This design was run with a modified .lib file in place of the original IHP SG13G2 PDK's. Gate delays, capacitances and power were changed (see the excerpt below), so these are not the results of the original IHP SG13G2. The PDK's .lef, .gds and wire RC files are unchanged.

<file path="src/rtl/disasm_trace_sched.sv">
// disasm_trace_sched: arbitrates instruction-trace entries from the IF tap (port 0)
// and the WB tap (port 1) onto the single shared BINARY_TO_MIPS disassembler.
// Each tap feeds its own FIFO. A round-robin arbiter fills one registered
// presentation stage, which holds its outputs until the trace printer accepts them.
// Optional build macro: TRACE_NOP_FILTER_EN. When it is defined, nop words
// (32'h00000000) are accepted but discarded, and drop_cnt counts them.
module disasm_trace_sched #(
   parameter int DEPTH = 4,
   parameter int SEQ_W = 16
) (
   input  logic             clk,
   input  logic             rst,
   input  logic             flush,
   input  logic             in0_valid,
   output logic             in0_ready,
   input  logic [31:0]      in0_inst,
   input  logic [31:0]      in0_pc,
   input  logic             in1_valid,
   output logic             in1_ready,
   input  logic [31:0]      in1_inst,
   input  logic [31:0]      in1_pc,
   output logic             dis_valid,
   input  logic             dis_ready,
   output logic [31:0]      dis_inst,
   output logic [31:0]      dis_pc,
   output logic             dis_src,
   output logic [SEQ_W-1:0] dis_seq,
   output logic [15:0]      drop_cnt
);

   localparam int AW = $clog2(DEPTH);
   localparam logic [AW:0]    PTR_ONE = {{AW{1'b0}}, 1'b1};
   localparam logic [SEQ_W-1:0] SEQ_ONE = {{(SEQ_W-1){1'b0}}, 1'b1};

   typedef enum logic {IDLE, PRESENT} pstate_t;

   // Saturating add used by the nop drop counter.
   function automatic logic [15:0] sat_add(input logic [15:0] a, input logic [1:0] n);
      logic [16:0] s;
      s = {1'b0, a} + {15'b0, n};
      return s[16] ? 16'hFFFF : s[15:0];
   endfunction

   logic [31:0] mem_inst [2][DEPTH];
   logic [31:0] mem_pc   [2][DEPTH];
   logic [AW:0] wr_ptr   [2];
   logic [AW:0] rd_ptr   [2];

   logic [31:0] in_inst  [2];
   logic [31:0] in_pc    [2];
   logic [1:0]  in_valid;
   logic [1:0]  empty;
   logic [1:0]  full;
   logic [1:0]  push;
   logic [1:0]  is_nop;
   logic [1:0]  store;
   logic [1:0]  pop;
   logic        load;
   logic        grant;
   logic        last_grant;
   logic [31:0] head_inst;
   logic [31:0] head_pc;
   logic [SEQ_W-1:0] seq_cnt;
   pstate_t     state;

   // Fold both taps into indexed form and derive FIFO status, arbitration and load.
   always_comb begin
      in_valid   = {in1_valid, in0_valid};
      in_inst[0] = in0_inst;
      in_inst[1] = in1_inst;
      in_pc[0]   = in0_pc;
      in_pc[1]   = in1_pc;
      for (int p = 0; p < 2; p++) begin
         empty[p]  = (wr_ptr[p] == rd_ptr[p]);
         full[p]   = (wr_ptr[p][AW] != rd_ptr[p][AW]) &&
                     (wr_ptr[p][AW-1:0] == rd_ptr[p][AW-1:0]);
         push[p]   = in_valid[p] && !full[p];
`ifdef TRACE_NOP_FILTER_EN
         is_nop[p] = (in_inst[p] == 32'h0000_0000);
`else
         is_nop[p] = 1'b0;
`endif
         store[p]  = push[p] && !is_nop[p];
      end
      load = (!dis_valid || dis_ready) && (!empty[0] || !empty[1]);
      if (empty[0])
         grant = 1'b1;
      else if (empty[1])
         grant = 1'b0;
      else
         grant = !last_grant;
      pop[0]    = load && !grant;
      pop[1]    = load && grant;
      head_inst = mem_inst[grant][rd_ptr[grant][AW-1:0]];
      head_pc   = mem_pc[grant][rd_ptr[grant][AW-1:0]];
   end

   assign in0_ready = !full[0];
   assign in1_ready = !full[1];
   assign dis_valid = (state == PRESENT);

   // Tap FIFOs: write on accepted non-nop push, advance read on grant; flush empties both.
   always_ff @(posedge clk) begin
      if (rst || flush) begin
         for (int p = 0; p < 2; p++) begin
            wr_ptr[p] <= '0;
            rd_ptr[p] <= '0;
         end
      end else begin
         for (int p = 0; p < 2; p++) begin
            if (store[p]) begin
               mem_inst[p][wr_ptr[p][AW-1:0]] <= in_inst[p];
               mem_pc[p][wr_ptr[p][AW-1:0]]   <= in_pc[p];
               wr_ptr[p] <= wr_ptr[p] + PTR_ONE;
            end
            if (pop[p])
               rd_ptr[p] <= rd_ptr[p] + PTR_ONE;
         end
      end
   end

   // Presentation stage FSM: load the granted head, hold while the printer stalls.
   always_ff @(posedge clk) begin
      if (rst) begin
         state      <= IDLE;
         dis_inst   <= '0;
         dis_pc     <= '0;
         dis_src    <= 1'b0;
         dis_seq    <= '0;
         seq_cnt    <= '0;
         last_grant <= 1'b1;
      end else if (flush) begin
         state <= IDLE;
      end else if (load) begin
         state      <= PRESENT;
         dis_inst   <= head_inst;
         dis_pc     <= head_pc;
         dis_src    <= grant;
         dis_seq    <= seq_cnt;
         seq_cnt    <= seq_cnt + SEQ_ONE;
         last_grant <= grant;
      end else if (dis_ready) begin
         state <= IDLE;
      end
   end

`ifdef TRACE_NOP_FILTER_EN
   logic [1:0] nop_hits;
   assign nop_hits = {1'b0, push[0] && is_nop[0]} + {1'b0, push[1] && is_nop[1]};

   // Count nop pushes that were accepted and discarded; flushed pushes are not counted.
   always_ff @(posedge clk) begin
      if (rst)
         drop_cnt <= '0;
      else if (!flush)
         drop_cnt <= sat_add(drop_cnt, nop_hits);
   end
`else
   assign drop_cnt = 16'h0000;
`endif

endmodule

</file>
<file path="config.mk">
export PLATFORM = ihp-sg13g2
export DESIGN_NAME = disasm_trace_sched
export DESIGN_NICKNAME = d
export VERILOG_FILES = /design/src/rtl/disasm_trace_sched.sv
export SDC_FILE = /design/constraint.sdc
export NUM_CORES = 1
export LEC_CHECK = 0
export BUFFER_PORTS_ARGS = -buffer_cell sg13g2_buf_1
export CAP_MARGIN = 5
export CORE_MARGIN = 20
export CORE_UTILIZATION = 52
export CTS_CLUSTER_SIZE = 5
export DETAILED_ROUTE_END_ITERATION = 7
export GPL_TIMING_DRIVEN = 0
export LIB_FILES = /design/modified/sg13g2_stdcell_typ_1p20V_25C.lib
export PLACE_DENSITY_LB_ADDON = 0.15
export SYNTH_ARGS = -nofsm -noshare
export SYNTH_HDL_FRONTEND = slang
export SYNTH_SLANG_ARGS = --single-unit
</file>
<file path="constraint.sdc">
create_clock -name clk -period 3.7 [get_ports clk]
set_clock_uncertainty 0.05 [all_clocks]
set_input_delay 1.11 -clock clk [delete_from_list [all_inputs] [get_ports clk]]
set_output_delay 1.11 -clock clk [all_outputs]
set_load 0.03 [all_outputs]
</file>
<file path="ihp-sg13g2_excerpts/config.mk">
# From ihp-sg13g2/config.mk (excerpt)
# A value set with ?= is a default, which the design's own settings replace.
export DONT_USE_CELLS += \
sg13g2_lgcp_1 \
sg13g2_sighold \
sg13g2_slgcp_1 \
sg13g2_dfrbp_2
export IO_PLACER_V ?= Metal2
export IO_PLACER_H ?= Metal3
export CORE_MARGIN ?= 17.5
export PLACE_DENSITY ?= 0.65
export MIN_ROUTING_LAYER    ?= Metal2
export MAX_ROUTING_LAYER    ?= Metal5
</file>
<file path="ihp-sg13g2_excerpts/tech.lef">
# From ihp-sg13g2/lef/sg13g2_tech.lef (excerpt)
LAYER Metal2
  TYPE ROUTING ;
  DIRECTION VERTICAL ;
  PITCH 0.48 ;
  WIDTH 0.20 ;
END Metal2
LAYER Metal3
  TYPE ROUTING ;
  DIRECTION HORIZONTAL ;
  PITCH 0.42 ;
  WIDTH 0.20 ;
END Metal3
LAYER Metal4
  TYPE ROUTING ;
  DIRECTION VERTICAL ;
  PITCH 0.48 ;
  WIDTH 0.20 ;
END Metal4
LAYER Metal5
  TYPE ROUTING ;
  DIRECTION HORIZONTAL ;
  PITCH 0.42 ;
  WIDTH 0.20 ;
END Metal5
# From ihp-sg13g2/lef/sg13g2_stdcell.lef (excerpt)
SITE CoreSite
  CLASS CORE ;
  SIZE 0.48 BY 3.78 ;
END CoreSite
</file>
<file path="ihp-sg13g2_excerpts/setRC.tcl">
# From ihp-sg13g2/setRC.tcl (excerpt)
# kohm/um and pF/um, for estimates until the routed wires are extracted.
set_layer_rc -layer Metal2 -resistance 2.53519E-03 -capacitance 1.69121E-04
set_layer_rc -layer Metal3 -resistance 1.54329E-03 -capacitance 1.82832E-04
set_layer_rc -layer Metal4 -resistance 6.31424E-04 -capacitance 1.66454E-04
set_layer_rc -layer Metal5 -resistance 6.84051E-04 -capacitance 8.57431E-05
set_wire_rc -signal -resistance 2.07259E-03 -capacitance 1.73072E-04
set_wire_rc -clock -resistance 2.48603E-03 -capacitance 1.44812E-04
</file>
<file path="ihp-sg13g2_excerpts/modified/cells.lib">
/* Modified .lib (not the original IHP SG13G2 values) */
/* An excerpt, not the whole library; the values are the modified ones that the flow read. Cells:
   for some kinds of gate, the type with the most instances after synthesis of run 1. Some cells of
   the worst setup path after layout of run 1 are included. Some of that path's arcs have their
   delay table, with only the index points near the path's slews and loads. Of an arc's conditions,
   only those that set its delay on the path are kept. Further tables are examples, with their first
   few index points only. Other cells, attributes and tables are omitted. */
/* /design/modified/sg13g2_stdcell_typ_1p20V_25C.lib (modified) */
library (sg13g2_stdcell_typ_1p20V_25C) {
  delay_model : table_lookup;
  capacitive_load_unit (1,pf);
  leakage_power_unit : "1pW";
  time_unit : "1ns";
  voltage_unit : "1V";
  nom_voltage : 1.2;
  power_lut_template (POWER_7x7ds1) {
    variable_1 : input_transition_time;
    variable_2 : total_output_net_capacitance;
  }
  lu_table_template (TIMING_DELAY_7x7ds1) {
    variable_1 : input_net_transition;
    variable_2 : total_output_net_capacitance;
  }
  power_lut_template (passive_POWER_7x1ds1) {
    variable_1 : input_transition_time;
  }
  cell (sg13g2_a21oi_1) {
    area : 9.072;
    cell_leakage_power : 159.123;
    pin (Y) {
      direction : "output";
      function : "!((A1*A2)+B1)";
      timing () {
        related_pin : "A1";
        timing_sense : negative_unate;
        timing_type : combinational;
        cell_rise (TIMING_DELAY_7x7ds1) {
          index_1 ("0.0186, 0.0966");
          index_2 ("0.001, 0.0234, 0.039");
          values ( \
            "0.032368, 0.123305, 0.185428", \
            "0.050127, 0.145702, 0.208117" \
          );
        }
      }
      internal_power () {
        related_pin : "B1";
        rise_power (POWER_7x7ds1) {
          index_1 ("0.0186, 0.0966, 0.174");
          index_2 ("0.001, 0.0234");
          values ( \
            "0.00156539, 0.00187772", \
            "0.0015239, 0.00170401", \
            "0.0016314, 0.00165057" \
          );
        }
      }
    }
    pin (A1) {
      direction : "input";
      capacitance : 0.00382768;
    }
    pin (A2) {
      direction : "input";
      capacitance : 0.00387285;
    }
    pin (B1) {
      direction : "input";
      capacitance : 0.00365543;
    }
  }
  cell (sg13g2_and3_1) {
    area : 12.7008;
    cell_leakage_power : 376.921;
    pin (X) {
      direction : "output";
      function : "(A*B*C)";
      timing () {
        related_pin : "A";
        timing_sense : positive_unate;
        timing_type : combinational;
        cell_rise (TIMING_DELAY_7x7ds1) {
          index_1 ("0.0186, 0.0966");
          index_2 ("0.001, 0.0234");
          values ( \
            "0.0548392, 0.10096", \
            "0.074237, 0.120669" \
          );
        }
      }
    }
    pin (A) {
      direction : "input";
      capacitance : 0.00251036;
    }
    pin (B) {
      direction : "input";
      capacitance : 0.00248927;
    }
    pin (C) {
      direction : "input";
      capacitance : 0.00249726;
    }
  }
  cell (sg13g2_buf_1) {
    area : 7.2576;
    cell_leakage_power : 272.483;
    pin (X) {
      direction : "output";
      function : "A";
      timing () {
        related_pin : "A";
        timing_sense : positive_unate;
        timing_type : combinational;
        cell_rise (TIMING_DELAY_7x7ds1) {
          index_1 ("0.0186, 0.0966");
          index_2 ("0.0648, 0.108, 0.18, 0.3");
          values ( \
            "0.154649, 0.235149, 0.369316, 0.592728", \
            "0.177342, 0.257966, 0.392068, 0.615697" \
          );
        }
        cell_fall (TIMING_DELAY_7x7ds1) {
          index_1 ("0.0186, 0.0966, 0.174");
          index_2 ("0.001, 0.0234, 0.039, 0.0648, 0.108");
          values ( \
            "0.0353079, 0.072287, 0.0956586, 0.134113, 0.198418", \
            "0.0572725, 0.0952311, 0.118647, 0.157132, 0.221445", \
            "0.0706321, 0.109521, 0.13301, 0.171597, 0.235884" \
          );
        }
      }
    }
    pin (A) {
      direction : "input";
      capacitance : 0.00233129;
    }
  }
  cell (sg13g2_buf_16) {
    area : 45.36;
    pin (X) {
      direction : "output";
      function : "A";
      timing () {
        related_pin : "A";
        timing_sense : positive_unate;
        timing_type : combinational;
        cell_rise (TIMING_DELAY_7x7ds1) {
          index_1 ("0.3294, 0.6408");
          index_2 ("0.001, 0.3744");
          values ( \
            "0.102866, 0.157431", \
            "0.135561, 0.196982" \
          );
        }
      }
    }
    pin (A) {
      direction : "input";
      capacitance : 0.0175614;
    }
  }
  cell (sg13g2_buf_8) {
    area : 23.5872;
    pin (X) {
      direction : "output";
      function : "A";
      timing () {
        related_pin : "A";
        timing_sense : positive_unate;
        timing_type : combinational;
        cell_rise (TIMING_DELAY_7x7ds1) {
          index_1 ("0.0186, 0.0966, 0.174");
          index_2 ("0.001, 0.1872, 0.312");
          values ( \
            "0.0374332, 0.0862364, 0.115627", \
            "0.0627646, 0.112356, 0.141647", \
            "0.0792449, 0.130152, 0.15938" \
          );
        }
      }
    }
    pin (A) {
      direction : "input";
      capacitance : 0.00882275;
    }
  }
  cell (sg13g2_dfrbpq_1) {
    area : 48.9888;
    cell_leakage_power : 1005.72;
    pin (Q) {
      direction : "output";
      function : "IQ";
      timing () {
        related_pin : "CLK";
        timing_sense : non_unate;
        timing_type : rising_edge;
        cell_rise (TIMING_DELAY_7x7ds1) {
          index_1 ("0.0186, 0.0966, 0.174");
          index_2 ("0.001, 0.0234, 0.039");
          values ( \
            "0.109418, 0.155089, 0.18541", \
            "0.135718, 0.181791, 0.212194", \
            "0.153686, 0.199675, 0.23007" \
          );
        }
      }
    }
    pin (CLK) {
      direction : "input";
      capacitance : 0.00379446;
      internal_power () {
        rise_power (passive_POWER_7x1ds1) {
          index_1 ("0.0186, 0.0966, 0.174");
          values ( \
            "0.00751182, 0.00724914, 0.00726709" \
          );
        }
      }
    }
    pin (D) {
      direction : "input";
      capacitance : 0.00194488;
    }
    pin (RESET_B) {
      direction : "input";
      capacitance : 0.00696872;
    }
    ff (IQ,IQN) {
      clear : "RESET_B'";
      clocked_on : "CLK";
      next_state : "D";
    }
  }
  cell (sg13g2_inv_1) {
    area : 5.4432;
    cell_leakage_power : 135.457;
    pin (Y) {
      direction : "output";
      function : "!(A)";
      timing () {
        related_pin : "A";
        timing_sense : negative_unate;
        timing_type : combinational;
        cell_rise (TIMING_DELAY_7x7ds1) {
          index_1 ("0.0186, 0.0966, 0.174");
          index_2 ("0.001, 0.0234, 0.039");
          values ( \
            "0.01748, 0.0721624, 0.108916", \
            "0.0338584, 0.108272, 0.146491", \
            "0.0420404, 0.136876, 0.179551" \
          );
        }
      }
    }
    pin (A) {
      direction : "input";
      capacitance : 0.00266673;
    }
  }
  cell (sg13g2_mux2_1) {
    area : 18.144;
    cell_leakage_power : 620.774;
    pin (X) {
      direction : "output";
      function : "(!S*A0)+(S*A1)";
      timing () {
        related_pin : "S";
        timing_sense : negative_unate;
        timing_type : combinational;
        when : "(A0 * !A1)";
        cell_fall (TIMING_DELAY_7x7ds1) {
          index_1 ("0.0966, 0.174, 0.3294, 0.6408");
          index_2 ("0.001, 0.0234, 0.039");
          values ( \
            "0.106635, 0.147558, 0.170033", \
            "0.119825, 0.160675, 0.183242", \
            "0.138745, 0.179653, 0.202158", \
            "0.166419, 0.207342, 0.229905" \
          );
        }
      }
      internal_power () {
        related_pin : "S";
        rise_power (POWER_7x7ds1) {
          index_1 ("0.0186, 0.0966");
          index_2 ("0.001, 0.0234");
          values ( \
            "0.00626297, 0.00652559", \
            "0.00619995, 0.00644924" \
          );
        }
      }
    }
    pin (A0) {
      direction : "input";
      capacitance : 0.0035313;
    }
    pin (A1) {
      direction : "input";
      capacitance : 0.00366345;
    }
    pin (S) {
      direction : "input";
      capacitance : 0.00641389;
    }
  }
  cell (sg13g2_nand2_1) {
    area : 7.2576;
    cell_leakage_power : 130.805;
    pin (Y) {
      direction : "output";
      function : "!(A*B)";
      timing () {
        related_pin : "A";
        timing_sense : negative_unate;
        timing_type : combinational;
        cell_rise (TIMING_DELAY_7x7ds1) {
          index_1 ("0.0186, 0.0966, 0.174");
          index_2 ("0.001, 0.0234");
          values ( \
            "0.0161298, 0.0616708", \
            "0.031031, 0.0919542", \
            "0.0384673, 0.115949" \
          );
        }
      }
    }
    pin (A) {
      direction : "input";
      capacitance : 0.00398258;
    }
    pin (B) {
      direction : "input";
      capacitance : 0.00410981;
    }
  }
  cell (sg13g2_nor2b_1) {
    area : 9.072;
    cell_leakage_power : 201.9;
    pin (Y) {
      direction : "output";
      function : "!(A+!B_N)";
    }
    pin (A) {
      direction : "input";
      capacitance : 0.00289425;
    }
    pin (B_N) {
      direction : "input";
      capacitance : 0.00224327;
    }
  }
  cell (sg13g2_nor2b_2) {
    area : 12.7008;
    pin (Y) {
      direction : "output";
      function : "!(A+!B_N)";
      timing () {
        related_pin : "B_N";
        timing_sense : positive_unate;
        timing_type : combinational;
        cell_rise (TIMING_DELAY_7x7ds1) {
          index_1 ("0.0966, 0.174");
          index_2 ("0.001, 0.0468");
          values ( \
            "0.114252, 0.247084", \
            "0.138993, 0.272603" \
          );
        }
      }
    }
    pin (A) {
      direction : "input";
      capacitance : 0.00561493;
    }
    pin (B_N) {
      direction : "input";
      capacitance : 0.00265367;
    }
  }
  cell (sg13g2_o21ai_1) {
    area : 9.072;
    cell_leakage_power : 203.89;
    pin (Y) {
      direction : "output";
      function : "!((A1+A2)*B1)";
      timing () {
        related_pin : "A1";
        timing_sense : negative_unate;
        timing_type : combinational;
        cell_rise (TIMING_DELAY_7x7ds1) {
          index_1 ("0.0186, 0.0966, 0.174");
          index_2 ("0.001, 0.0234");
          values ( \
            "0.0614942, 0.205737", \
            "0.0877204, 0.235549", \
            "0.104773, 0.261064" \
          );
        }
      }
    }
    pin (A1) {
      direction : "input";
      capacitance : 0.00465274;
    }
    pin (A2) {
      direction : "input";
      capacitance : 0.00461003;
    }
    pin (B1) {
      direction : "input";
      capacitance : 0.00442929;
    }
  }
  cell (sg13g2_or2_1) {
    area : 9.072;
    cell_leakage_power : 271.152;
    pin (X) {
      direction : "output";
      function : "(A+B)";
      timing () {
        related_pin : "A";
        timing_sense : positive_unate;
        timing_type : combinational;
        cell_fall (TIMING_DELAY_7x7ds1) {
          index_1 ("0.0186, 0.0966");
          index_2 ("0.001, 0.0234");
          values ( \
            "0.0778918, 0.132196", \
            "0.102554, 0.157549" \
          );
        }
      }
    }
    pin (A) {
      direction : "input";
      capacitance : 0.00251812;
    }
    pin (B) {
      direction : "input";
      capacitance : 0.00234306;
    }
  }
  cell (sg13g2_tiehi) {
    area : 7.2576;
    cell_leakage_power : 145.746;
    pin (L_HI) {
      direction : "output";
      function : "1";
    }
  }
  cell (sg13g2_xnor2_1) {
    area : 14.5152;
    cell_leakage_power : 373.953;
    pin (Y) {
      direction : "output";
      function : "!(A^B)";
      timing () {
        related_pin : "A";
        timing_sense : non_unate;
        timing_type : combinational;
        cell_rise (TIMING_DELAY_7x7ds1) {
          index_1 ("0.0186, 0.0966");
          index_2 ("0.001, 0.0234, 0.039");
          values ( \
            "0.0440608, 0.150996, 0.223841", \
            "0.0663696, 0.177052, 0.250192" \
          );
        }
      }
    }
    pin (A) {
      direction : "input";
      capacitance : 0.00579044;
    }
    pin (B) {
      direction : "input";
      capacitance : 0.00524096;
    }
  }
}
</file>
Results with the modified .lib:
* The excerpt's cells in the synthesized netlist of run 1 *
cells by type
  cell              number  area (µm²)
  dfrbpq_1          623     30,520.0
  mux2_1            512     9,289.7
  nand2_1           298     2,162.8
  a21oi_1           275     2,494.8
  o21ai_1           133     1,206.6
  nor2b_1           129     1,170.3
  buf_1             95      689.5
  buf_8             68      1,603.9
  xnor2_1           22      319.3
  buf_16            7       317.5
  inv_1             7       38.1
  and3_1            2       25.4
  nor2b_2           2       25.4
  or2_1             2       18.1
  tiehi             1       7.3
  other types (21)  407     4,418.0
  total             2,583   54,306.7

* Slew, load and delay along the final worst setup path of run 1 *
With extracted wires. A load is pins plus wire; the timer also models wire resistance, so a delay can differ from the table's value at that load.

launch
  path kind = input to register
  arrival at the input port = 1.1100 ns

arcs
  cell     arc       transitions   wire delay to the input (ns)  slew at the input (ns)  load (pF)  cell delay (ns)  output arrival (ns)
  buf_1    A to X    fall to fall  0.0001                        0.0002                  0.0222     0.0646           1.1747
  or2_1    A to X    fall to fall  0.0002                        0.0513                  0.0026     0.0920           1.2670
  buf_1    A to X    fall to fall  0.0000                        0.0224                  0.0478     0.1091           1.3761
  nor3_2   B to Y    fall to rise  0.0014                        0.1021                  0.0105     0.1312           1.5086
  nor2b_2  B_N to Y  rise to rise  0.0001                        0.1052                  0.0096     0.1419           1.6506
  buf_8    A to X    rise to rise  0.0000                        0.0560                  0.0325     0.0577           1.7083
  buf_1    A to X    rise to rise  0.0005                        0.0203                  0.1988     0.3999           2.1087
  buf_16   A to X    rise to rise  0.0051                        0.5403                  0.0345     0.1302           2.2440
  buf_1    A to X    rise to rise  0.0007                        0.0302                  0.0932     0.2101           2.4548
  mux2_1   S to X    rise to fall  0.0006                        0.2555                  0.0069     0.1405           2.5960

end of the path
  arrival time = 2.5961 ns
  data required time = 3.8201 ns
  slack = 1.2240 ns

Results with the modified .lib:
==> results of run 1 <==
## worst paths after layout
| kind | cells after the start | endpoint | start |
|---|---|---|---|
| hold / removal | 2 | dis_seq[3] | dis_seq[3] |
| setup reg to reg | 11 | dis_inst[7] | rd_ptr[0][0] |
| hold reg to reg | 2 | dis_seq[3] | dis_seq[3] |
| setup / recovery | 10 | mem_pc[1][102] | rst |
## state kept, by name, indices dropped and copies added, names as in the netlist
name        count
rd_ptr          6
dis_inst       32
dis_valid       1
dis_pc         32
dis_seq        16
dis_src         1
wr_ptr          6
mem_pc        256
mem_inst      256
last_grant      1
seq_cnt        16
## layer usage
metal / vias up / track usage [%] / wire length [µm]
Metal2: 10135 / 30.8 / 67400
Metal3: 511 / 18.8 / 53800
Metal5: - / 0 / 45
Metal1: 11169 / - / -
Metal4: 13 / 0.579 / 4560
## worst register-to-register path, stage by stage, from the launching register on
cell and delay, ps:
dfrbpq_1 110, buf_2 50, buf_2 90, buf_1 240, buf_2 150, buf_1 270, buf_1 170, buf_1 200
o21ai_1 130, nand2_1 40, a21oi_1 40, nor4_1 160
## report_power, final
group	total, W	switching [W]	internal (W)
sequential	0.00724	0.000319	0.00692
combinational	0.00160	0.00101	0.000593
clock	0.00749	0.00295	0.00454
## final cells by class
type,count,share of cell area [%]
inverter,7,0.0546
tie,639,6.64
timing repair buffer,393,4.08
clock buffer,178,11.5
sequential,623,43.7
multi-input combinational,1726,29.3
buffer,225,4.69
## logic make-up (layout without fill, tap and decap cells)
logic type / count (synthesis) / in the layout / synth area share (%)
simple gates: 767 / 767 / 12.7
flops: 623 / 623 / 56.2
mux: 512 / 512 / 17.1
compound gates: 416 / 416 / 7.01
buf+inv: 232 / 803 / 6.10
xor+xnor: 31 / 31 / 0.829
other cells: 2 / 639 / 0.0267
## per-stage QoR
step | setup WS [ps] | power (W)
final | 1220 | 0.0163
after detailed placement | 987 | 0.00883
after global routing | 1200 | 0.0168
after floorplan | 1770 | 0.00826
after global placement | 1500 | 0.00871
after CTS | 1260 | 0.0163
## cells in the final DEF, fill, tap and decap left out, types with 28 or more instances in the layout
cell      count
buf_1       488
tiehi       623
nor2_1       98
buf_16      184
a21oi_1     275
mux2_1      512
buf_4        30
nor4_2       45
nor4_1       28
buf_8        69
o21ai_1     133
nand2_1     298
nor2b_1     129
nand2b_1    131
dfrbpq_1    623
==> metrics.md, run 1 <==
| Metric | Value |
|---|---|
| Status | finished, violations left |
| Violated checks | max-fanout violations |
| Final hold slack | 152 ps |
| Vias | 21828 |
| Cells after Synth | 2583 |
| HP Class | reg2reg |
| Final hold violation count | 0 |
| Synth-to-layout area growth | 28.6% |
| Resized Gates After CTS | 0 |
| Die area | 132000 µm² |
| Core area | 102000 µm² |
| Crit-path max cell delay | 400 ps |
| Via density | 5.76 |
| Hold buffer count at CTS | 0 |
| Fmax | 404 MHz |
| Die Y | 363 µm |
| Commonest cells in the netlist | dfrbpq_1 (623), mux2_1 (512), nand2_1 (298) |
| Die width | 363 µm |
| Total setup buffers inserted after CTS | 0 |
| Port-buffer cells | 216 |
| Worst-Margin Slew | 541 ps |
| Max-fanout violation count | 1 |
| Crit-path cells | buf_1, or2_1, buf_1, nor3_2, nor2b_2, buf_8, buf_1, buf_16, buf_1, mux2_1 |
| Max_slew headroom | 78.4% |
| Max_cap viols | 0 |
| Register area share after synthesis | 56.2% |
| Worst skew pair latency | 260 ps |
| Final wirelength | 126 mm |
| Cell family with most CP delay | buffers and inverters |
| Count leader, synth | dfrbpq_1 |
| CP dominant cell by count | buf_1 |
| # H-tree levels | 5 |
| Root buffer cell | buf_16 |
| Setup crit end kind | register |
| Static leakage | 6230 nW |
| Antenna cells | 0 |
| Rows | 84 |
| Yosys cell types | 36 |
| Worst Path Required | 3820 ps |
| First-pass GRT wire length | 184 mm |
| Setup repair after global routing missed its margin | false |
| Ys flop type | dfrbpq_1 |
| Largest net degree at the start of global routing | 17 |
| Post-Layout Cell Count | 3791 |
| Placement Cell Area | 61800 µm² |
| Critical path class | in2reg |
| Initial DRC count | 1228 |
| YS warnings | 1 |
| Final period utilization | 66.9% |
| Tot GR Track Use | 12.2% |
| Clock transition at path regs | 10 ps |
| Max Slew Vio Count | 0 |
| CP max FO | 8 |
| Finished Cell Area | 69800 µm² |
| CTS max path bufs | 4 |
| Top cells by area, synth | dfrbpq_1 (56%), mux2_1 (17%), a21oi_1 (4.6%) |
| Filler Cell Count | 4569 |
| WP buf/inv | 6 |
| Vias in the first global route | 23144 |
| Yosys top cell by area | dfrbpq_1 |
| Synth top area share | 56.2% |
| Tmin final | 2480 ps |
| CP Launch Type | input port |
| Total CTS buffers | 174 |
| Total Nets Final | 3923 |
| Area of the multi-input gates | 20500 µm² |
| Post-layout util | 68.2% |
| Post-Syn Area | 54300 µm² |
| Initial core utilization | 53.0% |
| CTS tree | built |
| Peak supply drop | 0.00456 V |
| Final setup violation count | 0 |
| Sink Count | 623 |
| Setup_tns | 0 ps |
| Initial antenna violation count | 1 |
| Placer Congestion | 0.522 |
| TAP cells | 0 |
| Drt pass-1 iters | 5 |
| CP max stage cell | buf_1 |
| Placed wire-length estimate | 97.0 mm |
| Register bit count reported by yosys | 623 |
| Worst EP arrival | 2600 ps |
| Gr ovfl total | 0 |
| Layout cell share with drive strength beyond 1 | 9.55% |
| Reg area | 30500 µm² |
| ANT nets after route | 0 |
| Reg2reg setup slack | 1870 ps |
| DRC errors left | 0 |
| Mean Syn Cell Area | 21.0 µm² |
| IO Count | 234 |
| Routed WL per cell | 33.2 µm |
| Placed Cells | 3613 |
| PD cells | 234 nW/µm² |
Note: power is estimated with default switching activity, not from simulation.
==> run 2: changes to the inputs <==
ABC_AREA = 1   (was unset)
clock period = 2.26 ns   (was 3.7 ns; I/O delays follow)
Results with the modified .lib:
==> run 2 against run 1 <==
The flow still finishes with violations (max-fanout violations). Synthesized cell count rose by 24%. Sequential power rose by 71%. Clock power rose by 64%. Register-to-register slack got worse by 1500 ps. Setup slack got worse by 810 ps. Non-clock buffer count rose by 108. Sequential share of layout area rose by 0.73 points. Utilization rose by 0.60 points. Final cell count rose by 18%. Flip-flop and latch count did not move. Via count rose by 22%.
==> metrics.md, run 2 <==
| Metric | Value |
|---|---|
| Status | finished, violations left |
| Violated checks | max-fanout violations |
| Largest net degree at the start of global routing | 17 |
| Total setup buffers inserted after CTS | 0 |
| Setup_tns | 0 ps |
| Max Slew Vio Count | 0 |
| Tot GR Track Use | 15.2% |
| Routed WL per cell | 34.1 µm |
| First-pass GRT wire length | 215 mm |
| Fmax | 543 MHz |
| YS warnings | 1 |
| Clock transition at path regs | 10 ps |
| Hold buffer count at CTS | 0 |
| Port-buffer cells | 217 |
| CTS tree | built |
| Final hold violation count | 0 |
| Yosys top cell by area | dfrbpq_1 |
| Drt pass-1 iters | 5 |
| ANT nets after route | 0 |
| Count leader, synth | nand2_1 |
| Root buffer cell | buf_16 |
| Layout cell share with drive strength beyond 1 | 9.25% |
| Resized Gates After CTS | 0 |
| CP max FO | 8 |
| Gr ovfl total | 0 |
| Register bit count reported by yosys | 623 |
| HP Class | reg2reg |
| Setup crit end kind | register |
| Total CTS buffers | 174 |
| Max_slew headroom | 86.9% |
| Placement Cell Area | 60600 µm² |
| Final setup violation count | 0 |
| Die width | 359 µm |
| DRC errors left | 0 |
| Synth-to-layout area growth | 30.2% |
| Synth top area share | 57.8% |
| Worst Path Required | 2370 ps |
| Antenna cells | 0 |
| Reg area | 30500 µm² |
| Static leakage | 5700 nW |
| Cells after Synth | 3194 |
| CP dominant cell by count | buf_8 |
| Initial antenna violation count | 0 |
| CP Launch Type | register |
| Placer Congestion | 0.508 |
| Peak supply drop | 0.0134 V |
| Via density | 5.97 |
| Total Nets Final | 4587 |
| # H-tree levels | 5 |
| Core area | 99800 µm² |
| Finished Cell Area | 68700 µm² |
| Commonest cells in the netlist | nand2_1 (695), dfrbpq_1 (623), o21ai_1 (537) |
| Filler Cell Count | 4712 |
| Commonest non-fill, non-tap cells in the layout | nand2_1 (695), dfrbpq_1 (623), tiehi (623) |
| PD cells | 493 nW/µm² |
| Final wirelength | 152 mm |
| Critical path class | reg2reg |
| Worst EP arrival | 1960 ps |
| CP max stage cell | buf_1 |
| Mean Syn Cell Area | 16.5 µm² |
| Yosys cell types | 33 |
| Tmin final | 1840 ps |
| Register area share after synthesis | 57.8% |
| Crit-path max cell delay | 240 ps |
| Die Y | 359 µm |
| Vias in the first global route | 26193 |
| Commonest non-fill, non-tap cell in the layout | nand2_1 |
| Max_cap viols | 0 |
| Crit-path cells | buf_8, xnor2_1, and3_2, buf_8, inv_2, and2_1, buf_8, buf_1, nand2_2, nand2_2, inv_2, buf_8, buf_8, buf_1, buf_4, buf_1, a221oi_1, nand2b_1, a21oi_1 |
| Post-Syn Area | 52800 µm² |
| Max-fanout violation count | 1 |
| Placed wire-length estimate | 119 mm |
| Area of the multi-input gates | 17800 µm² |
| Sink Count | 623 |
| Initial core utilization | 52.9% |
| Vias | 26589 |
| Rows | 83 |
| IO Count | 234 |
| Worst skew pair latency | 260 ps |
| Die area | 129000 µm² |
| Top cells by area, synth | dfrbpq_1 (58%), nand2_1 (9.6%), o21ai_1 (9.2%) |
| CTS max path bufs | 4 |
| Final period utilization | 81.5% |
| Worst-Margin Slew | 329 ps |
| TAP cells | 0 |
| Setup repair after global routing missed its margin | false |
| Ys flop type | dfrbpq_1 |
| Initial DRC count | 2029 |
run 2: changes by cell type in the layout (fill, tap and decap cells not counted), moves of 74 or more:
cell,previous run,this run
a21oi_1,275,383
buf_2,25,99
inv_1,7,216
mux2_1,512,0
nand2_1,298,695
nand2b_1,131,18
nand3_1,13,140
nor2b_1,129,3
o21ai_1,133,537
run 2: worst paths after layout:
path                                   start         end  slack (ps)  cells past startpoint
worst max-delay path            rd_ptr[0][0]  dis_pc[19]         420                     19
worst min-delay path              dis_seq[5]  dis_seq[5]         150                      2
worst max register to register  rd_ptr[0][0]  dis_pc[19]         420                     19
worst min register to register    dis_seq[5]  dis_seq[5]         150                      2
run 2: cell type report:
class	instances	area share, %
plain buffers	280	4.67
clock buffers	178	11.7
inverters	222	1.78
multi-input cells	2067	25.9
flip-flops and latches	623	44.4
tie cells	639	6.75
repair buffers	446	4.71
run 2: logic make-up (layout without fill, tap and decap cells):
kind of cell | count (synthesis) | after routing | synth area share [%]
AO/OA/AOI/OAI | 1009 | 1009 | 17.8
XOR/XNOR | 8 | 8 | 0.220
buffers and inverters | 502 | 1126 | 8.40
flip-flops | 623 | 623 | 57.8
other | 2 | 639 | 0.0275
AND/OR/NAND/NOR | 1050 | 1050 | 15.7
run 2: critical path: cells and delay by family, from the launching register on:
kind | cells | cell delay [ps]
flip-flops | 1 | 130
AO/OA/AOI/OAI | 2 | 170
buffers and inverters | 11 | 1000
XOR/XNOR | 1 | 70
AND/OR/NAND/NOR | 5 | 330
run 2: metal layers:
metal | wire length [µm] | GRT usage [%]
Metal2 | 69500 | 35.0
Metal3 | 71400 | 25.9
Metal4 | 10400 | 0.753
Metal5 | 663 | 0.0453
run 2: where the power goes:
part           internal [W]  switching, W
combinational       0.00211       0.00708
sequential           0.0117      0.000689
clock               0.00743       0.00484
run 2: through the flow:
stage | utilization, % | power [W] | std cells | setup slack (ps) | hold slack, ps
3_5_place_dp | 60.7 | 0.0214 | 4277 | 161 | 148
4_1_cts | 68.8 | 0.0336 | 4455 | 464 | 152
2_1_floorplan | - | 0.0175 | 3831 | 841 | 142
6_report | 68.8 | 0.0339 | 4455 | 418 | 150
5_1_grt | 68.8 | 0.0351 | 4455 | 332 | 160
3_3_place_gp | 59.1 | 0.0205 | 4048 | 482 | 146
==> run 3: changes to the inputs <==
clock period = 1.89 ns   (was 2.26 ns; I/O delays follow)
Results with the modified .lib:
==> run 3 against run 2 <==
The run still ends with max-fanout violations unresolved. Setup slack lost 280 ps. Die area did not move. Sequential power is 19% higher. Hold slack barely moved. Via count increased by 0.92%. Fmax up 5.1%. Clock power increased by 20%. Final area barely moved. Critical endpoint is now dis_pc[25].
==> metrics.md, run 3 (synthesis gave the netlist of run 2 again) <==
| Metric | Value |
|---|---|
| CTS tree | built |
| Rows | 83 |
| Max-fanout violation count | 1 |
| Critical path class | reg2reg |
| Worst skew pair latency | 260 ps |
| CP max stage cell | buf_1 |
| Clock transition at path regs | 10 ps |
| Worst EP arrival | 1870 ps |
| CP startpoint | rd_ptr[1][0] |
| Commonest non-fill, non-tap cell in the layout | nand2_1 |
| Port-buffer cells | 217 |
| Vias in the first global route | 26193 |
| Final period utilization | 92.7% |
| Via density | 6.02 |
| Max_slew headroom | 87.4% |
| Die width | 359 µm |
| Initial core utilization | 52.9% |
| Largest net degree at the start of global routing | 17 |
| Synth-to-layout area growth | 30.2% |
| Static leakage | 5700 nW |
| CP max FO | 8 |
| ANT nets after route | 0 |
| Setup repair after global routing missed its margin | false |
| Post-layout util | 68.8% |
| # H-tree levels | 5 |
| Initial antenna violation count | 0 |
| Reg-to-Reg Start | rd_ptr[1][0] |
| Placer Congestion | 0.508 |
| Fmax | 571 MHz |
| First-pass GRT wire length | 215 mm |
| Reg2reg path depth | 15 |
| Min-Delay Startpoint | dis_seq[5] |
| TAP cells | 0 |
| Worst-Margin Slew | 315 ps |
| CP Launch Type | register |
| Crit-path max cell delay | 230 ps |
| Commonest non-fill, non-tap cells in the layout | nand2_1 (695), dfrbpq_1 (623), tiehi (623) |
| Final hold violation count | 0 |
| Antenna cells | 0 |
| CTS max path bufs | 4 |
| Tmin final | 1750 ps |
| Initial DRC count | 2146 |
| Crit-path cells | buf_8, xnor2_1, and2_1, nand2_2, nand2b_2, and2_1, buf_8, buf_1, buf_8, buf_1, buf_2, buf_1, nor3_1, o21ai_1, a21oi_1 |
| Pre-CTS setup slack | -98.3 ps |
| Routed WL per cell | 34.1 µm |
| Tot GR Track Use | 15.2% |
| Reg2reg setup slack | 140 ps |
| Hold Path End | dis_seq[5] |
| Total Nets Final | 4587 |
| Hold depth | 2 |
| Gr ovfl total | 0 |
| Violated checks | max-fanout violations |
| Die area | 129000 µm² |
| Setup crit end kind | register |
| Hold buffer count at CTS | 0 |
| Root buffer cell | buf_16 |
| Final wirelength | 152 mm |
| Max Slew Vio Count | 0 |
| Setup WS post-layout | 138 ps |
| Layout cell share with drive strength beyond 1 | 9.29% |
| Drt pass-1 iters | 5 |
| Core area | 99800 µm² |
| Worst Path Required | 2000 ps |
| Placed wire-length estimate | 119 mm |
| Max_cap viols | 0 |
| Sink Count | 623 |
| Final setup violation count | 0 |
| DRC errors left | 0 |
| HP Class | reg2reg |
| Die Y | 359 µm |
| PD cells | 590 nW/µm² |
| Setup_tns | 0 ps |
| Peak supply drop | 0.0159 V |
| Final hold slack | 150 ps |
| IO Count | 234 |
| Vias | 26833 |
| R2R Path End | dis_pc[25] |
| Total CTS buffers | 174 |
| Status | finished, violations left |
==> run 3: layout make-up <==
| type | count | area, µm² |
|---|---|---|
| inverter | 222 | 1220 |
| fill | 4712 | 31200 |
| tie | 639 | 4640 |
| sequential | 623 | 30500 |
| buffer | 280 | 3210 |
| clock buffer | 178 | 8050 |
| multi-input combinational | 2067 | 17800 |
| timing repair buffer | 446 | 3240 |
==> run 3: worst max-delay path by stage <==
stage / slack, ps / end / cells after the start
floorplan: 580 / mem_inst[0][100] / 9
global placement: 220 / mem_pc[1][121] / 10
detailed placement: -100 / mem_inst[0][124] / 13
CTS: 100 / dis_pc[19] / 19
global route: 30 / dis_pc[25] / 15
finish: 140 / dis_pc[25] / 15
==> run 3: critical path: cells and delay by family, from the launching register on <==
kind | cells | cell delay [ps]
simple gates | 5 | 320
compound gates | 2 | 180
flops | 1 | 130
buf+inv | 7 | 900
xor+xnor | 1 | 70
==> run 3: power breakdown <==
| part | internal (W) | total [W] | switching [W] |
|---|---|---|---|
| sequential | 0.0140 | 0.0148 | 0.000824 |
| combinational | 0.00252 | 0.0110 | 0.00848 |
| clock | 0.00889 | 0.0147 | 0.00580 |
| total | 0.0254 | 0.0405 | 0.0151 |
==> run 3: through the flow <==
stage          total power, W  std cells  cell area [µm²]
2_1_floorplan          0.0210       3831            57400
3_3_place_gp           0.0245       4048            59000
3_5_place_dp           0.0255       4277            60600
4_1_cts                0.0402       4455            68700
5_1_grt                0.0420       4455            68700
6_report               0.0405       4455            68700
==> run 3: repair_timing <==
action	CTS	global route
resized for setup	0	2
setup buffers	0	0
endpoints found under the setup margin	0	19
==> run 3: per-layer routing <==
| layer | routed length [µm] | global-route usage (%) | up-vias |
|---|---|---|---|
| Metal1 | - | - | 13080 |
| Metal2 | 69000 | 35.0 | 12393 |
| Metal3 | 71400 | 25.9 | 1295 |
| Metal4 | 10800 | 0.753 | 65 |
| Metal5 | 762 | 0.0453 | - |
